`src/rtl/asteroid_scheduler.sv`:
```
// asteroid_scheduler: spawns asteroid instances into free slots on a frame
// timer, tracks which slots are active, and arbitrates the per-slot pixel
// streams down to a single drawing/pixel pair.
// Optional feature: define ASTEROID_SPEED_RAMP_EN to ramp the speed output
// after every SPEED_STEP successful spawns (saturating at SPEED_MAX).
module asteroid_scheduler #(
    parameter int SLOTS          = 8,
    parameter int SPAWN_INTERVAL = 60,
    parameter int SPEED_STEP     = 16,
    parameter int SPEED_MAX      = 7,
    parameter int COLR_BITS      = 4
) (
    input  logic                       clk,
    input  logic                       rst,
    input  logic                       frame,
    input  logic [SLOTS-1:0]           retire,
    input  logic [SLOTS-1:0]           ast_drawing,
    input  logic [SLOTS*COLR_BITS-1:0] ast_pixel,
    output logic [SLOTS-1:0]           enabled,
    output logic [SLOTS-1:0]           spawn,
    output logic [15:0]                spawn_id,
    output logic [2:0]                 speed,
    output logic                       full,
    output logic                       drawing,
    output logic [COLR_BITS-1:0]       pixel
);

    localparam int TW = (SPAWN_INTERVAL > 1) ? $clog2(SPAWN_INTERVAL) : 1;
    localparam int SW = (SLOTS > 1) ? $clog2(SLOTS) : 1;
    localparam logic [TW-1:0] TIMER_RELOAD = TW'(SPAWN_INTERVAL - 1);

    typedef enum logic [1:0] {
        IDLE   = 2'd0,
        SEARCH = 2'd1,
        SPAWN  = 2'd2
    } state_t;

    state_t            state;
    state_t            state_nxt;
    logic [TW-1:0]     timer;
    logic [15:0]       id_cnt;
    logic [SW-1:0]     free_idx;
    logic              free_found;
    logic [SLOTS-1:0]  spawn_set;
    logic              arb_found;
    logic [COLR_BITS-1:0] arb_pixel;

    // Lowest-index free slot, evaluated against the current enabled vector.
    always_comb begin
        free_found = 1'b0;
        free_idx   = '0;
        for (int unsigned i = 0; i < SLOTS; i++) begin
            if (!free_found && !enabled[i]) begin
                free_found = 1'b1;
                free_idx   = SW'(i);
            end
        end
    end

    // Next-state logic for the spawn sequencer.
    always_comb begin
        state_nxt = state;
        spawn_set = '0;
        case (state)
            IDLE:    if (frame && timer == '0) state_nxt = SEARCH;
            SEARCH:  state_nxt = free_found ? SPAWN : IDLE;
            SPAWN: begin
                state_nxt = IDLE;
                spawn_set = spawn;
            end
            default: state_nxt = IDLE;
        endcase
    end

    // State register.
    always_ff @(posedge clk) begin
        if (rst) state <= IDLE;
        else     state <= state_nxt;
    end

    // Timer, slot bookkeeping and the spawn strobe. The strobe register also
    // serves as the latched slot, so enabled is set from it in SPAWN; OR-ing
    // after the retire mask lets a same-cycle spawn win over retire.
    always_ff @(posedge clk) begin
        if (rst) begin
            timer    <= TIMER_RELOAD;
            enabled  <= '0;
            spawn    <= '0;
            spawn_id <= '0;
            id_cnt   <= '0;
            full     <= 1'b0;
        end else begin
            spawn   <= '0;
            enabled <= (enabled & ~retire) | spawn_set;
            case (state)
                IDLE: begin
                    if (frame && timer != '0) timer <= timer - 1'b1;
                end
                SEARCH: begin
                    if (free_found) begin
                        spawn    <= SLOTS'(1) << free_idx;
                        spawn_id <= id_cnt;
                    end else begin
                        full  <= 1'b1;
                        timer <= '0;
                    end
                end
                SPAWN: begin
                    id_cnt <= id_cnt + 16'd1;
                    timer  <= TIMER_RELOAD;
                    full   <= 1'b0;
                end
                default: ;
            endcase
        end
    end

`ifdef ASTEROID_SPEED_RAMP_EN
    localparam int SCW = (SPEED_STEP > 1) ? $clog2(SPEED_STEP) : 1;

    logic [SCW-1:0] spawn_cnt;

    // Count successful spawns and bump speed every SPEED_STEP of them.
    always_ff @(posedge clk) begin
        if (rst) begin
            spawn_cnt <= '0;
            speed     <= 3'd1;
        end else if (state == SPAWN) begin
            if (spawn_cnt == SCW'(SPEED_STEP - 1)) begin
                spawn_cnt <= '0;
                if (speed < 3'(SPEED_MAX)) speed <= speed + 3'd1;
            end else begin
                spawn_cnt <= spawn_cnt + 1'b1;
            end
        end
    end
`else
    assign speed = 3'd1;
`endif

    // Priority pick of the lowest-index active slot that is drawing.
    always_comb begin
        arb_found = 1'b0;
        arb_pixel = '0;
        for (int unsigned i = 0; i < SLOTS; i++) begin
            if (!arb_found && ast_drawing[i] && enabled[i]) begin
                arb_found = 1'b1;
                arb_pixel = ast_pixel[i*COLR_BITS +: COLR_BITS];
            end
        end
    end

    // Registered arbiter output.
    always_ff @(posedge clk) begin
        if (rst) begin
            drawing <= 1'b0;
            pixel   <= '0;
        end else begin
            drawing <= arb_found;
            pixel   <= arb_pixel;
        end
    end

endmodule

```
`config.mk`:
```
export PLATFORM = asap7
export DESIGN_NAME = asteroid_scheduler
export DESIGN_NICKNAME = d
export VERILOG_FILES = /design/src/rtl/asteroid_scheduler.sv
export SDC_FILE = /design/constraint.sdc
export NUM_CORES = 1
export LEC_CHECK = 0
export BUFFER_PORTS_ARGS = -buffer_cell BUFx3_ASAP7_75t_R
export CAP_MARGIN = 20
export CORE_UTILIZATION = 25
export CORNER = WC
export DETAILED_ROUTE_END_ITERATION = 7
export PLACE_DENSITY = 0.51
export SLEW_MARGIN = 20
export SYNTH_ARGS = -nofsm -noshare
export SYNTH_HDL_FRONTEND = slang
export SYNTH_SLANG_ARGS = --single-unit
```
`constraint.sdc`:
```
# times in ps, capacitances in fF
create_clock -name clk -period 460 [get_ports clk]
set_input_delay 46 -clock clk [delete_from_list [all_inputs] [get_ports clk]]
set_output_delay 46 -clock clk [all_outputs]
set_load 1 [all_outputs]
```
`asap7_excerpts/config.mk`:
```
# Some lines of asap7/config.mk
# A value set with ?= is a default, which the design's own settings replace.
export DONT_USE_CELLS          = *x1p*_ASAP7* *xp*_ASAP7*
export DONT_USE_CELLS          += SDF* ICG*
export IO_PLACER_H             ?= M4
export IO_PLACER_V             ?= M5
export PLACE_DENSITY ?= 0.60
export MIN_ROUTING_LAYER       ?= M2
export MIN_CLK_ROUTING_LAYER   ?= M4
export MAX_ROUTING_LAYER       ?= M7
```
`asap7_excerpts/tech.lef`:
```
# Some lines of asap7/lef/asap7_tech_1x_201209.lef
LAYER M2
  TYPE ROUTING ;
  DIRECTION HORIZONTAL ;
  WIDTH 0.018 ;
  PITCH 0.045 0.036 ;
END M2
LAYER M3
  TYPE ROUTING ;
  DIRECTION VERTICAL ;
  PITCH 0.036 ;
  WIDTH 0.018 ;
END M3
LAYER M4
  TYPE ROUTING ;
  DIRECTION HORIZONTAL ;
  PITCH 0.048 ;
  WIDTH 0.024 ;
END M4
LAYER M5
  TYPE ROUTING ;
  DIRECTION VERTICAL ;
  PITCH 0.048 ;
  WIDTH 0.024 ;
END M5
LAYER M6
  TYPE ROUTING ;
  DIRECTION HORIZONTAL ;
  PITCH 0.064 ;
  WIDTH 0.032 ;
END M6
LAYER M7
  TYPE ROUTING ;
  DIRECTION VERTICAL ;
  PITCH 0.064 ;
  WIDTH 0.032 ;
  TYPE ROUTING ;
  DIRECTION VERTICAL ;
END M7
# Some lines of asap7/lef/asap7sc7p5t_28_R_1x_220121a.lef
SITE asap7sc7p5t
  CLASS CORE ;
  SIZE 0.054 BY 0.270 ;
END asap7sc7p5t
```
`asap7_excerpts/setRC.tcl`:
```
# Some lines of asap7/setRC.tcl
# Resistance in kohm and capacitance in fF, per um of wire. Final timing uses extracted values instead.
set_layer_rc -layer M2 -resistance 4.62311E-02 -capacitance 1.84542E-01
set_layer_rc -layer M3 -resistance 3.63251E-02 -capacitance 1.53955E-01
set_layer_rc -layer M4 -resistance 2.03083E-02 -capacitance 1.89434E-01
set_layer_rc -layer M5 -resistance 1.93005E-02 -capacitance 1.71593E-01
set_layer_rc -layer M6 -resistance 1.18619E-02 -capacitance 1.76146E-01
set_layer_rc -layer M7 -resistance 1.25311E-02 -capacitance 1.47030E-01
set_wire_rc -signal -resistance 3.23151E-02 -capacitance 1.73323E-01
set_wire_rc -clock -resistance 5.13971E-02 -capacitance 1.44549E-01
```
`asap7_excerpts/cells.lib`:
```
/* Parts of the Liberty data used for synthesis and timing (excerpt, values as in the source).
   Cells: for some kinds of gate, the type with the most total area after synthesis (run 1). It also
   covers part of the worst setup path after layout (run 1). Some of that path's arcs have their
   delay table, in full. Further tables are examples, with their first few index points only. Units
   and nominal conditions, the same in each file, are given once. Everything else is left out. */
/* asap7/lib/NLDM/asap7sc7p5t_INVBUF_RVT_SS_nldm_220122.lib.gz */
library (asap7sc7p5t_INVBUF_RVT_SS_nldm_211120) {
  delay_model : table_lookup;
  capacitive_load_unit (1,ff);
  leakage_power_unit : "1pW";
  time_unit : "1ps";
  voltage_unit : "1V";
  nom_temperature : 100;
  nom_voltage : 0.63;
  operating_conditions (PVT_0P63V_100C) {
    process : 1;
    temperature : 100;
    voltage : 0.63;
  }
  cell (INVx1_ASAP7_75t_R) {
    area : 0.04374;
    leakage_power () {
      value : 707.158;
    }
    pin (Y) {
      direction : output;
      function : "!A";
    }
    pin (A) {
      direction : input;
      capacitance : 0.578766;
      rise_capacitance : 0.578766;
      fall_capacitance : 0.578112;
    }
  }
}
/* asap7/lib/NLDM/asap7sc7p5t_OA_RVT_SS_nldm_211120.lib.gz */
library (asap7sc7p5t_OA_RVT_SS_nldm_211120) {
  cell (OA211x2_ASAP7_75t_R) {
    area : 0.11664;
    leakage_power () {
      value : 2244.72;
    }
    pin (Y) {
      direction : output;
      function : "(A1 * B * C) + (A2 * B * C)";
    }
    pin (A1) {
      direction : input;
      capacitance : 0.452518;
      rise_capacitance : 0.450054;
      fall_capacitance : 0.452518;
    }
    pin (A2) {
      direction : input;
      capacitance : 0.481403;
      rise_capacitance : 0.481403;
      fall_capacitance : 0.480953;
    }
    pin (B) {
      direction : input;
      capacitance : 0.364942;
      rise_capacitance : 0.364942;
      fall_capacitance : 0.359935;
    }
    pin (C) {
      direction : input;
      capacitance : 0.375156;
      rise_capacitance : 0.375156;
      fall_capacitance : 0.368269;
    }
  }
}
/* asap7/lib/NLDM/asap7sc7p5t_SEQ_RVT_SS_nldm_220123.lib */
library (asap7sc7p5t_SEQ_RVT_SS_nldm_220123) {
  power_lut_template (passive_power_template_7x1) {
    variable_1 : input_transition_time;
  }
  cell (DFFHQNx1_ASAP7_75t_R) {
    area : 0.2916;
    leakage_power () {
      value : 3148.24;
    }
    pin (QN) {
      direction : output;
      function : "IQN";
    }
    pin (CLK) {
      direction : input;
      capacitance : 0.446638;
      rise_capacitance : 0.446567;
      fall_capacitance : 0.446638;
      internal_power () {
        when : "(!D * !QN)";
        fall_power (passive_power_template_7x1) {
          index_1 ("5, 10, 20");
          values ( \
            "0.451302, 0.449199, 0.445102" \
          );
        }
      }
    }
    pin (D) {
      direction : input;
      capacitance : 0.524726;
      rise_capacitance : 0.524726;
      fall_capacitance : 0.518657;
    }
    ff (IQN,IQNN) {
      clocked_on : "CLK";
      next_state : "!D";
    }
  }
}
/* asap7/lib/NLDM/asap7sc7p5t_SIMPLE_RVT_SS_nldm_211120.lib.gz */
library (asap7sc7p5t_SIMPLE_RVT_SS_nldm_211120) {
  lu_table_template (delay_template_7x7_x1) {
    variable_1 : input_net_transition;
    variable_2 : total_output_net_capacitance;
  }
  power_lut_template (power_template_7x7_x1) {
    variable_1 : input_transition_time;
    variable_2 : total_output_net_capacitance;
  }
  cell (AND3x1_ASAP7_75t_R) {
    area : 0.08748;
    leakage_power () {
      value : 1507.8;
    }
    pin (Y) {
      direction : output;
      function : "(A * B * C)";
      timing () {
        related_pin : "C";
        timing_sense : positive_unate;
        timing_type : combinational;
        cell_rise (delay_template_7x7_x1) {
          index_1 ("5, 10, 20, 40, 80, 160, 320");
          index_2 ("0.72, 1.44, 2.88, 5.76, 11.52, 23.04, 46.08");
          values ( \
            "34.1671, 40.0659, 50.325, 69.287, 106.292, 179.949, 327.05", \
            "35.3801, 41.2775, 51.5243, 70.4893, 107.495, 181.143, 328.236", \
            "37.4584, 43.3285, 53.571, 72.5493, 109.565, 183.218, 330.315", \
            "41.2338, 47.1267, 57.3482, 76.3289, 113.352, 187.009, 334.128", \
            "47.3412, 53.3992, 63.8947, 83.0765, 120.132, 193.68, 340.797", \
            "56.6691, 63.0106, 73.7099, 93.0475, 130.483, 204.179, 351.303", \
            "70.0145, 76.8904, 88.2058, 107.824, 145.312, 219.354, 366.719" \
          );
        }
      }
    }
    pin (A) {
      direction : input;
      capacitance : 0.548668;
      rise_capacitance : 0.547046;
      fall_capacitance : 0.548668;
    }
    pin (B) {
      direction : input;
      capacitance : 0.511133;
      rise_capacitance : 0.511133;
      fall_capacitance : 0.501984;
    }
    pin (C) {
      direction : input;
      capacitance : 0.510343;
      rise_capacitance : 0.510343;
      fall_capacitance : 0.499426;
    }
  }
  cell (NAND2x1_ASAP7_75t_R) {
    area : 0.08748;
    leakage_power () {
      value : 1019.9;
    }
    pin (Y) {
      direction : output;
      function : "(!A) + (!B)";
      internal_power () {
        related_pin : "B";
        rise_power (power_template_7x7_x1) {
          index_1 ("5, 10, 20");
          index_2 ("0.72, 1.44, 2.88");
          values ( \
            "0.154834, 0.159677, 0.1632", \
            "0.148475, 0.154539, 0.158739", \
            "0.143537, 0.146808, 0.152931" \
          );
        }
      }
    }
    pin (A) {
      direction : input;
      capacitance : 0.924899;
      rise_capacitance : 0.924899;
      fall_capacitance : 0.89242;
    }
    pin (B) {
      direction : input;
      capacitance : 0.924444;
      rise_capacitance : 0.924352;
      fall_capacitance : 0.924444;
    }
  }
  cell (OR4x1_ASAP7_75t_R) {
    area : 0.10206;
    pin (Y) {
      direction : output;
      function : "(A) + (B) + (C) + (D)";
      timing () {
        related_pin : "D";
        timing_sense : positive_unate;
        timing_type : combinational;
        cell_fall (delay_template_7x7_x1) {
          index_1 ("5, 10, 20, 40, 80, 160, 320");
          index_2 ("0.72, 1.44, 2.88, 5.76, 11.52, 23.04, 46.08");
          values ( \
            "56.8821, 63.1783, 73.3117, 90.016, 119.582, 175.923, 287.422", \
            "57.9101, 64.2198, 74.318, 91.0416, 120.609, 176.954, 288.462", \
            "59.705, 66.0229, 76.118, 92.8381, 122.403, 178.752, 290.258", \
            "62.8918, 69.2171, 79.3043, 96.0238, 125.631, 181.93, 293.455", \
            "68.3739, 74.7798, 84.9038, 101.72, 131.353, 187.615, 299.114", \
            "75.2236, 81.9544, 92.5313, 109.861, 140.027, 196.596, 308.073", \
            "85.4376, 92.6479, 103.887, 121.816, 152.666, 209.758, 321.758" \
          );
        }
      }
    }
    pin (A) {
      direction : input;
      capacitance : 0.553988;
      rise_capacitance : 0.553988;
      fall_capacitance : 0.55117;
    }
    pin (B) {
      direction : input;
      capacitance : 0.50988;
      rise_capacitance : 0.503481;
      fall_capacitance : 0.50988;
    }
    pin (C) {
      direction : input;
      capacitance : 0.505853;
      rise_capacitance : 0.497947;
      fall_capacitance : 0.505853;
    }
    pin (D) {
      direction : input;
      capacitance : 0.524946;
      rise_capacitance : 0.515291;
      fall_capacitance : 0.524946;
    }
  }
}
```
; ---- Yosys cells after proc, flatten, opt, wreduce, memory -nomap -nowiden
; Index checks and enable logic that the tools add are counted.
[word_totals]
out_inout_bits = 41
ff_bits = 62
wordCells = 115
[op_classes]
n_bitwise = 5
eq_ne = 5
shifts = 1
muxes = 40
add_sub_neg = 2
n_reduce_logical = 53
[op_table]
columns = cell, count
row1 = two-way mux 4 bit, 8
row2 = logical AND 1 bit, 24
row3 = zero test 1 bit, 20
row4 = two-way mux 1 bit, 18
row5 = one-hot mux 6 bit (3 select lines), 1
row6 = adder 16 x 1 -> 16 bit (second input constant), 1
row7 = two-way mux 3 bit, 5
row8 = two-way mux 6 bit, 2
row9 = bitwise AND 8 bit, 1
row10 = two-way mux 8 bit, 1
row11 = inverter 8 bit, 1
row12 = bitwise OR 8 bit, 1
row13 = left shift 1 x 3 -> 8 bit (first input constant), 1
row14 = zero test 6 bit, 1
row15 = two-way mux 2 bit, 3
row16 = != test 2 bit (second input constant), 3
row17 = nonzero test 6 bit, 1
row18 = subtractor 6 x 1 -> 6 bit (second input constant), 1
row19 = one-hot mux 2 bit (2 select lines), 1
row20 = AND reduction 2 bit, 2
row21 = AND reduction 3 bit, 1
row22 = nonzero test 3 bit, 1
row23 = OR reduction 3 bit, 1
row24 = equality test 2 x 1 -> 1 bit (second input constant), 1
row25 = other kinds (5), 6

; ---- Longest topological paths before layout
; Gate-level depths: netlist (run 1).
[logic_depth]
word_depth = 30
ltp_mapped = 9
mapped_depth_nobuf = 5

; ---- Worst setup path after synthesis (run 1)
; No wires, ideal clock.
[synth_path]
path_type = reg2reg
startpoint = register id_cnt[2]
endpoint = register id_cnt[10]
stages_incl_launch_ff = 7
path_slack_ps = 2.2
period_less_slack_ps = 457.8
setup_time_ps = 27.6
t_arrival_ps = 430.2
required_time_ps = 432.4
n_path_buf = 1
path_cell_list = DFFHQNx1 > OR4x1 > OR5x1 > BUFx6f > OR4x1 > XOR2x2 > AND2x4
[synth_via]
elab_chain_len = 1
[synth_rtl]
columns = item, line
row1 = from (decl), 41  ; logic [15:0] id_cnt;
row2 = from (signal assigned), 109  ; id_cnt <= id_cnt + 16'd1;
row3 = adder 16 x 1 -> 16 bit, 109
; Every way passes these cells.
; A chain may end at the register's enable or synchronous reset.

; ---- Worst setup path after layout (run 1)
[layout_path]
startpoint = register id_cnt[5]
endpoint = register id_cnt[14]
; Same word-level chain as after synthesis.

; ---- The excerpt's cells in the synthesized netlist (run 1)
[synth_cell_usage]
columns = lib_cell, count, area_um2
row1 = DFFHQNx1, 62, 18.079
row2 = NAND2x1, 33, 2.887
row3 = OA211x2, 22, 2.566
row4 = AND3x1, 29, 2.537
row5 = INVx1, 54, 2.362
row6 = OR4x1, 12, 1.225
row7 = other types (31), 144, 15.149
row8 = total, 356, 44.804

; ---- Worst setup path after layout (run 1), arc by arc
; Extracted parasitics: loads include the wires, and delays are computed at the effective capacitance, not at the whole load.
[layout_launch]
path_type = reg2reg
launch_clk_at_ps = 89.2
[layout_arcs]
columns = lib_cell, pins, edges, wire_delay_in_ps, input_transition_ps, fanout, load_cap_fF, arc_delay_ps, t_out_ps
row1 = DFFHQNx1, CLK -> QN, rise -> fall, 0.0, 30.8, 2, 1.19, 83.4, 172.6
row2 = OR4x1, D -> Y, fall -> fall, 0.1, 36.4, 3, 2.32, 74.7, 247.4
row3 = OR5x1, E -> Y, fall -> fall, 0.2, 39.6, 6, 4.23, 103.1, 350.8
row4 = BUFx2, A -> Y, fall -> fall, 0.8, 65.2, 2, 1.59, 47.4, 399.0
row5 = OR3x1, B -> Y, fall -> fall, 0.1, 17.4, 2, 1.72, 52.3, 451.3
row6 = NAND2x1, B -> Y, fall -> rise, 0.2, 30.1, 1, 0.56, 19.1, 470.6
row7 = AND3x1, C -> Y, rise -> rise, 0.0, 28.7, 1, 0.65, 38.5, 509.2
[layout_capture]
t_arrival_ps = 509.2
required_time_ps = 528.7
path_slack_ps = 19.4

==> results.md, run 1 <==
- R2r startpoint: id_cnt[5]
- Routed vias: about 3400
- Setup violators final: 0
- Hold Path Stages: 4
- Critical Path Sink: id_cnt[14]
- Crit-path cells: OR4x1, OR5x1, BUFx2, OR3x1, NAND2x1, AND3x1
- M3 wire len: approximately 400 um
- Tcrit/Tclk final: 95.8%
- TritonRoute pass-1 iters: 4
- Setup TNS: 0 ps
- CP endpoint kind: flip-flop
- M4 wire len: around 130 um
- Hold-fix buffers, CTS: 11
- FF-to-FF path depth: 6
- Inserted Clock Buffers: 9
- Required time worst endpoint: approximately 530 ps
- GPL Wtd Cong: about 0.54
- Worst r2r dst: id_cnt[14]
- DR WL/cell: between 1.5 and 2 um
- Syn-to-layout area delta: 26.2%
- Reg power frac: a little over half
- Pin count of the biggest net entering global routing: 35
- Clock Root Buffer: BUFx4
- Gate Count Post-Synth: roughly 360
- Skew-Pair Late Insertion Delay: between 90 and 100 ps
- Worst hold path class: input pin to flip-flop
- Fin nets: 507
- Yosys warning total: 1
- Number of synthesized register bits: 62
- Library cells used by synthesis: 37
- Syn Area/Cell: roughly 0.13 um^2
- Tmin final: around 440 ps
- DRT M2 WL: 415 um
- PortBufs: slightly below 90
- Arrival time at the worst endpoint: 509 ps
- HPWL Detailed: 772 um
- Fin. Hold Viols: 0
- Most frequent cells in the layout: 89 x BUFx3, 62 x DFFHQNx1, 53 x INVx1
- First-pass GRT wire length: roughly 1600 um
- Post-cts gate resize count: 0
- Vias in the first global route: 3286
- Sequential fraction of the synthesis area: around two fifths
- Final ANT Viol Nets: 0
- # diodes: 0
- H-tree Lvls: 3
- # Post-CTS Setup Buffers: 0
- Pwr dens: 4270 nW/um^2
- Initial Util: roughly 25%
- Sw Ratio: approximately a fifth
- Worst Hold Slack: around 9.4 ps
- Clock skew: 6.41 ps
- Worst VDD drop: 0.00122 V
- Share of layout cells above drive strength 1: 44.3%
- Clk sinks: 62
- Core Box Area: 176 um^2
- Crit path max-delay family: simple AND/OR/NAND/NOR gates
- Worst setup SP type: flip-flop
- Max Root-Sink Buffers: 2
- CP startpoint: id_cnt[5]
- Post-synth top area share: 40.4%
- WL final: just under 1000 um
- Most common cell after layout, fill and taps aside: BUFx3
- Int Power: about 190 uW
- Clk slew on worst S/H paths: about 33 ps
- Die Span Y: roughly 15 um
- Die area: roughly 240 um^2
- Synth top area cells: DFFHQNx1 40%, NAND2x1 6.4%, OA211x2 5.7%
- Post-DR vias/cell: around 6
- CTS tree: done
- Max Clk Rate: 2.27 GHz
- Max-cap violations: 0
- Slew @ Worst Pin: 122 ps
- Slowest cell on the critical path: OR5x1
- Clock share of power: 40.8%
- Die width: 15.4 um
- Psw: between 50 and 60 uW
- Row count: ~50
- Final Slew Violations: 0
- Mapped Area: between 40 and 50 um^2
- RSZ-0062 raised after global routing: no
- Logic gate share of total power: under 10%
- Critical path peak fanout: 6
- GR Overflow Total: 0
- Total GRT Usage: between 5 and 6%
- Leak: ~0.82 uW
- Critical setup path kind: flip-flop to flip-flop
- Status: completed
- DR DRC count: 0
- Slew headroom: 62.0%
- Area leader, netlist: DFFHQNx1
- Critical path's largest stage delay: about 100 ps
- Crit path depth: 6
- Number of top-level pins: between 90 and 100
- Buf/Inv on CP: 1
- R2R Setup Slk: about 19 ps
- Initial DRC Count: between 40 and 50
## stage by stage
| step | area [um^2] | instances | util [%] | worst slack [ps] | total power, uW |
|---|---|---|---|---|---|
| 3_3_place_gp | 53.9 | 532 | 30.6 | 26.4 | 147 |
| 6_report | 56.5 | 558 | 32.0 | 19.4 | 242 |
| 3_5_place_dp | 53.9 | 532 | 30.6 | 21.5 | 147 |
| 4_1_cts | 56.5 | 558 | 32.0 | 18.2 | 243 |
| 5_1_grt | 56.5 | 558 | 32.0 | 1.51 | 249 |
| 2_1_floorplan | 44.8 | 357 | - | 2.23 | 138 |
## area by class of cell
cell class,instances,area (um^2)
tap,98,2.86
clock buffer,13,1.66
fill,825,120
tie,3,0.131
timing repair buffer,124,10.4
multi-input combinational,201,20.8
inverter,55,2.43
clock inverter,2,0.146
sequential,62,18.1
## worst reg2reg max path: cells and delay by family, from the launching register on
kind	cells	stage delay, ps
simple gates	5	288
buf+inv	1	48
flops	1	83
## power groups by stage
| stage | Combinational [uW] | Sequential (uW) | Clock, uW |
|---|---|---|---|
| 2_1_floorplan | 6.12 | 132 | 0 |
| 3_3_place_gp | 14.8 | 132 | 0 |
| 3_5_place_dp | 14.9 | 132 | 0 |
| 4_1_cts | 16.1 | 127 | 100 |
| 5_1_grt | 16.9 | 127 | 105 |
| 6_report | 16.0 | 127 | 98.6 |
## kinds of logic (layout without fill, tap and decap cells)
logic type	count (synthesis)	in the layout	share of synthesized area [%]
XOR/XNOR	5	5	1.82
other	2	3	0.195
buffers and inverters	91	194	13.0
AND/OR/NAND/NOR	124	124	25.5
AO/OA/AOI/OAI	72	72	19.1
flip-flops	62	62	40.4
## sequential cells by signal (all words and copies together) (netlist names)
name and cells:
id_cnt 16, spawn_id 16, enabled 8, spawn 8, timer 6, pixel 4
state 2, drawing 1, full 1
## worst min-delay path by stage
stage / slack (ps) / end / start
after global placement: 76 / drawing / rst
after detailed placement: 75 / drawing / rst
after CTS: 6 / drawing / ast_drawing[7]
final: 9 / drawing / ast_drawing[7]
after floorplan: 37 / drawing / rst
after global routing: 4 / state[0] / frame
## cell usage after synthesis, drive strengths merged
cell / instances
OA21: 7
AND2: 19
OR3: 8
XOR2: 3
OR4: 12
AOI22: 2
XNOR2: 2
BUF: 36
NOR2: 3
OAI22: 8
OAI21: 5
NAND2: 33
INV: 55
AO222: 4
TIELO: 1
OR2: 6
OA222: 1
OR5: 1
OA211: 22
AO21: 13
AO32: 5
NOR3: 1
AND4: 11
TIEHI: 1
AO221: 2
AOI21: 2
AND5: 1
AO22: 1
AND3: 29
DFFHQN: 62
## routing by layer
metal	track usage [%]	vias up	share of wire (%)
M1	-	1396	-
M2	11.7	1783	42
M3	8.87	181	41
M4	3.80	35	13
M5	1.85	0	3.0
M6	0	0	0
M7	0	-	0
Note: power is estimated with default switching activity, not from simulation.
==> inputs of run 2 (changes only) <==
--- a/config.mk
+++ b/config.mk
@@ -11,6 +11,7 @@
 export CORNER = WC
 export DETAILED_ROUTE_END_ITERATION = 7
 export PLACE_DENSITY = 0.51
+export REMOVE_ABC_BUFFERS = 1
 export SLEW_MARGIN = 20
 export SYNTH_ARGS = -nofsm -noshare
 export SYNTH_HDL_FRONTEND = slang
==> run 2 against run 1 <==
Compared with the run above: cell area is 0.67% lower; die area is the same; critical path depth stayed put; clock skew is 0.60 ps lower; core utilization shrank 0.21 points; non-clock buffer count shrank 3; first-iteration DRC count fell by 13%; worst hold slack got worse by 0.28 ps; maximum frequency grew 0.12%; routed wire length increased by 1.6%.
==> results.md, run 2 (synthesized netlist as in run 1, its figures left out) <==
- Fin nets: 504 (-0.59%)
- Worst VDD drop: 0.000997 V (-18%)
- Pwr dens: 4200 nW/um^2 (-1.7%)
- Initial DRC Count: 39 (-13%)
- Most common cell after layout, fill and taps aside: BUFx3
- CP startpoint: id_cnt[5]
- Number of top-level pins: 92 (unchanged)
- Arrival time at the worst endpoint: 510 ps (about the same)
- M4 usage: 1.93% (-1.9 points)
- RSZ-0062 raised after global routing: no
- Max-cap violations: 0 (unchanged)
- Critical path peak fanout: 7 (+1)
- H-tree Lvls: 3 (unchanged)
- TritonRoute pass-1 iters: 4 (unchanged)
- Worst hold path class: input pin to flip-flop
- Max Root-Sink Buffers: 2 (unchanged)
- Psw: 52.7 uW (+2.1%)
- GR Util M2: 11.0% (-0.69 points)
- Share of layout cells above drive strength 1: 44.0% (-0.37 points)
- Routed vias: 3387 (-0.24%)
- Worst Hold Slack: 9.14 ps (-0.280 ps)
- Clk sinks: 62 (unchanged)
- Worst setup SP type: flip-flop
- Busiest grt layer: M2
- Total GRT Usage: 5.08% (-0.20 points)
- Critical setup path kind: flip-flop to flip-flop
- CP endpoint kind: flip-flop
- Max Clk Rate: 2.27 GHz (+0.12%)
- Hold Path Stages: 4 (unchanged)
- Sw Ratio: 22.3% (+0.99 points)
- Slew headroom: 54.8% (-7.2 points)
- Final ANT Viol Nets: 0 (unchanged)
- HPWL Detailed: 773 um (+0.12%)
- Int Power: 182 uW (-3.6%)
- Hold path startpoint: retire[1]
- Required time worst endpoint: 530 ps (+2 ps)
- Skew-Pair Late Insertion Delay: 91 ps (about the same)
- R2R Setup Slk: 20 ps (about the same)
- Clock Root Buffer: BUFx4
- Tmin final: 440 ps (-0.545 ps)
- Row count: 49 (unchanged)
- Critical path's largest stage delay: 110 ps (+7 ps)
- Leak: 0.815 uW (-1.1%)
- Setup violators final: 0 (unchanged)
- GR Overflow Total: 0 (unchanged)
- Clock skew: 5.81 ps (-0.601 ps)
- Core Box Area: 176 um^2 (unchanged)
- WL final: 993 um (+1.6%)
- PortBufs: 88 (unchanged)
- Crit path depth: 6 (unchanged)
- DR DRC count: 0 (unchanged)
- Die width: 15.4 um (unchanged)
- Post-DR vias/cell: 6.10 (+0.30%)
- Die area: 237 um^2 (unchanged)
- Slew @ Worst Pin: 145 ps (+22.9 ps)
- Fill count: 851 (+3.2%)
- Crit-path cells: OR4x1, OR5x1, BUFx2, OR3x1, NAND2x1, AND3x1
- Clock share of power: 39.3% (-1.5 points)
- Critical Path Sink: id_cnt[9]
- Initial Util: 25.4% (unchanged)
- Die Span Y: 15.4 um (unchanged)
- R2r startpoint: id_cnt[5]
- Final Slew Violations: 0 (unchanged)
- Final WS setup: 20.0 ps (+0.545 ps)
- Tcrit/Tclk final: 95.7% (-0.12 points)
- Status: completed
- Buf/Inv on CP: 1 (unchanged)
- Worst slack at placement: 20.4 ps (-1.13 ps)
- Most frequent cells in the layout: 89 x BUFx3, 62 x DFFHQNx1, 53 x INVx1
- Clk slew on worst S/H paths: 33 ps (about the same)
- CTS tree: done
- Slowest cell on the critical path: OR5x1
- Syn-to-layout area delta: 25.4%
- Vias in the first global route: 3392 (+3.2%)
- Fin. Hold Viols: 0 (unchanged)
- First-pass GRT wire length: 1510 um (-3.6%)
- Logic gate share of total power: 6.9% (+0.3 points)
- M3 Use GR: 9.16% (+0.29 points)
- Leading registers by flop count: id_cnt (16), spawn_id (16)
- Post-cts gate resize count: 0 (unchanged)
- GPL Wtd Cong: 0.542 (+0.50%)
- FF-to-FF path depth: 6 (unchanged)
- Pin count of the biggest net entering global routing: 41 (+17%)
- Crit path max-delay family: simple AND/OR/NAND/NOR gates
- Worst r2r dst: id_cnt[9]
- Reg power frac: 53.8% (+1.2 points)
- Inserted Clock Buffers: 9 (unchanged)
- # diodes: 0 (unchanged)
- DR WL/cell: 1.79 um (+2.2%)
-- run 2: cell count changes in the layout (fill, tap and decap cells not counted), sizes merged --
cell  delta
BUF      -3
-- run 2: worst min-delay path by stage --
stage / end / slack, ps
final: enabled[1] / 9
after global routing: enabled[1] / 0.9
after CTS: enabled[1] / 6
after detailed placement: drawing / 79
after global placement: drawing / 78
after floorplan: drawing / 37
-- run 2: per-layer routing --
| layer | vias to the layer above | share of wire [%] | wire length [um] |
|---|---|---|---|
| M7 | - | 0 | 0 |
| M6 | 0 | 0 | 0 |
| M5 | 0 | 8.3 | 82 |
| M4 | 77 | 7.4 | 73 |
| M3 | 175 | 43 | 429 |
| M2 | 1744 | 41 | 409 |
| M1 | 1391 | - | - |
-- run 2: area by class of cell --
class,count,area [um^2],area share [%]
flip-flops and latches,62,18.1,32.2
well taps,98,2.86,5.09
clock inverters,2,0.175,0.312
tie cells,3,0.131,0.234
multi-input cells,201,20.8,37.1
clock buffers,13,1.47,2.62
repair buffers,121,10.2,18.1
inverters,55,2.43,4.34
-- run 2: through the flow --
| stage | total power, uW | setup TNS (ps) | util (%) | instances | cell area, um^2 |
|---|---|---|---|---|---|
| after detailed placement | 147 | 0 | 30.4 | 528 | 53.6 |
| after global routing | 243 | 0 | 31.8 | 555 | 56.2 |
| after CTS | 238 | 0 | 31.8 | 555 | 56.2 |
| final | 236 | 0 | 31.8 | 555 | 56.2 |
| after floorplan | 137 | -806 | - | 321 | 41.5 |
| after global placement | 147 | 0 | 30.4 | 528 | 53.6 |
-- run 2: timing repair --
item,CTS,global route
hold buffers,12,0
hold endpoints to repair,11,0
endpoints found under the setup margin,0,0
setup buffers,0,0
-- run 2: worst register-to-register path, delay by kind of cell, from the launching register on --
family / cells / stage delay (ps)
and+or+nand+nor: 5 / 281
DFF: 1 / 83
buffers and inverters: 1 / 55
-- run 2: power by group through the flow --
stage	Clock [uW]	Sequential (uW)	Combinational, uW
detailed placement	0	132	15.0
global placement	0	132	14.8
floorplan	0	132	5.07
CTS	94.7	127	16.3
finish	92.7	127	16.2
global route	99.0	127	16.9
==> inputs of run 3 (changes only) <==
--- a/config.mk
+++ b/config.mk
@@ -7,6 +7,7 @@
 export LEC_CHECK = 0
 export BUFFER_PORTS_ARGS = -buffer_cell BUFx3_ASAP7_75t_R
 export CAP_MARGIN = 20
+export CORE_MARGIN = 0.75
 export CORE_UTILIZATION = 25
 export CORNER = WC
 export DETAILED_ROUTE_END_ITERATION = 7
==> run 3 against run 2 <==
Compared with the run above: sequential share of layout area shrank 0.21 points; via count is 0.35% lower; worst setup slack got worse by 1.4 ps; register-to-register slack about the same; routed wire length shrank 2.6%; die area down 6.4%; maximum frequency down 0.33%; global-route usage grew 0.44 points; cell area grew 0.65%; critical path type unchanged; critical endpoint unchanged.
==> results.md, run 3 (synthesized netlist as in run 1, its figures left out) <==
- Status: completed
- First-pass GRT wire length: 1550 um (+2.8%)
- H-tree Lvls: 3 (unchanged)
- # Post-CTS Setup Buffers: 0 (unchanged)
- Fin area: 56.5 um^2 (+0.65%)
- Worst setup SP type: flip-flop
- Final ANT Viol Nets: 0 (unchanged)
- TritonRoute pass-1 iters: 3 (-1)
- Initial DRC Count: 65 (+67%)
- GPL Wtd Cong: 0.548 (+1.1%)
- Clock skew: 6.48 ps (+0.670 ps)
- Most frequent cells in the layout: 90 x BUFx3, 62 x DFFHQNx1, 53 x INVx1
- Crit path max-delay family: simple AND/OR/NAND/NOR gates
- CP endpoint kind: flip-flop
- DR DRC count: 0 (unchanged)
- Worst hold path class: input pin to flip-flop
- Most common cell after layout, fill and taps aside: BUFx3
- Clk slew on worst S/H paths: 33 ps (about the same)
- Syn-to-layout area delta: 26.2%
- Inserted Clock Buffers: 9 (unchanged)
- Hold-fix buffers, CTS: 11 (-1)
- Max Root-Sink Buffers: 2 (unchanged)
- # diodes: 0 (unchanged)
- DR WL/cell: 1.74 um (-2.8%)
- Critical path peak fanout: 7 (unchanged)
- CTS tree: done
- Power, Total: 247 uW (+4.9%)
- Worst VDD drop: 0.00167 V (+67%)
- Core Box Area: 176 um^2 (unchanged)
- Max Clk Rate: 2.27 GHz (-0.33%)
- Slowest cell on the critical path: OR5x1
- Number of top-level pins: 92 (unchanged)
- Setup violators final: 0 (unchanged)
- WL final: 967 um (-2.6%)
- Slew headroom: 47.2% (-7.6 points)
- Pin count of the biggest net entering global routing: 49 (+20%)
- Total GRT Usage: 5.51% (+0.44 points)
- Fin nets: 505 (+0.20%)
- Crit-path cells: OR4x1, OR5x1, BUFx2, OR3x1, NAND2x1, AND3x1
- Share of layout cells above drive strength 1: 44.1% (+0.12 points)
- Post-DR vias/cell: 6.07 (-0.53%)
- Tmin final: 441 ps (+1.44 ps)
- Die area: 222 um^2 (-6.4%)
- RSZ-0062 raised after global routing: no
- Vias in the first global route: 3392 (unchanged)
- Post-cts gate resize count: 0 (unchanged)
- PortBufs: 88 (unchanged)
- Fin. Hold Viols: 0 (unchanged)
- Final Slew Violations: 0 (unchanged)
- HPWL Detailed: 755 um (-2.4%)
- Critical setup path kind: flip-flop to flip-flop
- Leading registers by flop count: id_cnt (16), spawn_id (16)
- Clock Root Buffer: BUFx4
- Die Span Y: 14.9 um (-3.2%)
- Slew @ Worst Pin: 169 ps (+24.3 ps)
- Max-cap violations: 0 (unchanged)
- Critical path's largest stage delay: 110 ps (about the same)
- Pwr dens: 4380 nW/um^2 (+4.2%)
- Skew-Pair Late Insertion Delay: 91 ps (about the same)
- Leak: 0.824 uW (+1.2%)
- Clk sinks: 62 (unchanged)
- Required time worst endpoint: 529 ps (about the same)
- Buf/Inv on CP: 1 (unchanged)
- Arrival time at the worst endpoint: 510 ps (about the same)
- GR Overflow Total: 0 (unchanged)
- Fill count: 890 (+4.6%)
- Tcrit/Tclk final: 96.0% (+0.31 points)
- Die width: 14.9 um (-3.2%)
- Routed vias: 3375 (-0.35%)
- Row count: 49 (unchanged)
- Placed cell area: 53.8 um^2 (+0.30%)
- Initial Util: 25.4% (unchanged)
-- run 3: final cells by class --
class                           instances  area, um^2  area share [%]
Clock buffer                           14        1.82            3.22
Clock inverter                          1       0.102           0.181
Inverter                               55        2.43            4.31
Multi-Input combinational cell        201        20.8            36.8
Sequential cell                        62        18.1            32.0
Tap cell                               98        2.86            5.06
Tie cell                                3       0.131           0.232
Timing Repair Buffer                  122        10.3            18.2
-- run 3: worst paths after layout --
check	start	endpoint	slack, ps	cells past startpoint
setup / recovery	id_cnt[4]	id_cnt[9]	19	6
hold / removal	retire[0]	enabled[0]	10	4
setup reg to reg	id_cnt[4]	id_cnt[9]	19	6
hold reg to reg	spawn[4]	enabled[4]	100	2
-- run 3: through the flow --
step	util [%]	setup WS [ps]	setup TNS [ps]	instances	hold WS [ps]
floorplan	-	-47.2	-806	321	37.3
global placement	30.5	25.3	0	530	77.7
detailed placement	30.5	20.3	0	530	77.1
CTS	32.0	18.1	0	556	5.23
global route	32.0	8.82	0	556	2.75
finish	32.0	18.6	0	556	9.60
-- run 3: per-layer routing --
metal / up-vias / wire, um / global-route usage (%)
M7: - / 0 / 0
M6: 0 / 0 / 0
M5: 0 / 78 / 3.66
M4: 75 / 61 / 1.75
M3: 181 / 421 / 9.77
M2: 1727 / 406 / 12.1
M1: 1392 / - / -
-- run 3: worst min-delay path, delay by kind of cell --
family                 cells  cell delay (ps)
AO/OA/AOI/OAI              1               10
buffers and inverters      2               41
AND/OR/NAND/NOR            1               27
-- run 3: power breakdown --
part / switching [uW] / leakage, uW / total [uW] / internal (uW)
logic: 6.04 / 0.631 / 16.0 / 9.37
clock network: 45.4 / 0.0345 / 104 / 59.0
registers: 0.676 / 0.159 / 127 / 126
total: 52.1 / 0.824 / 247 / 195
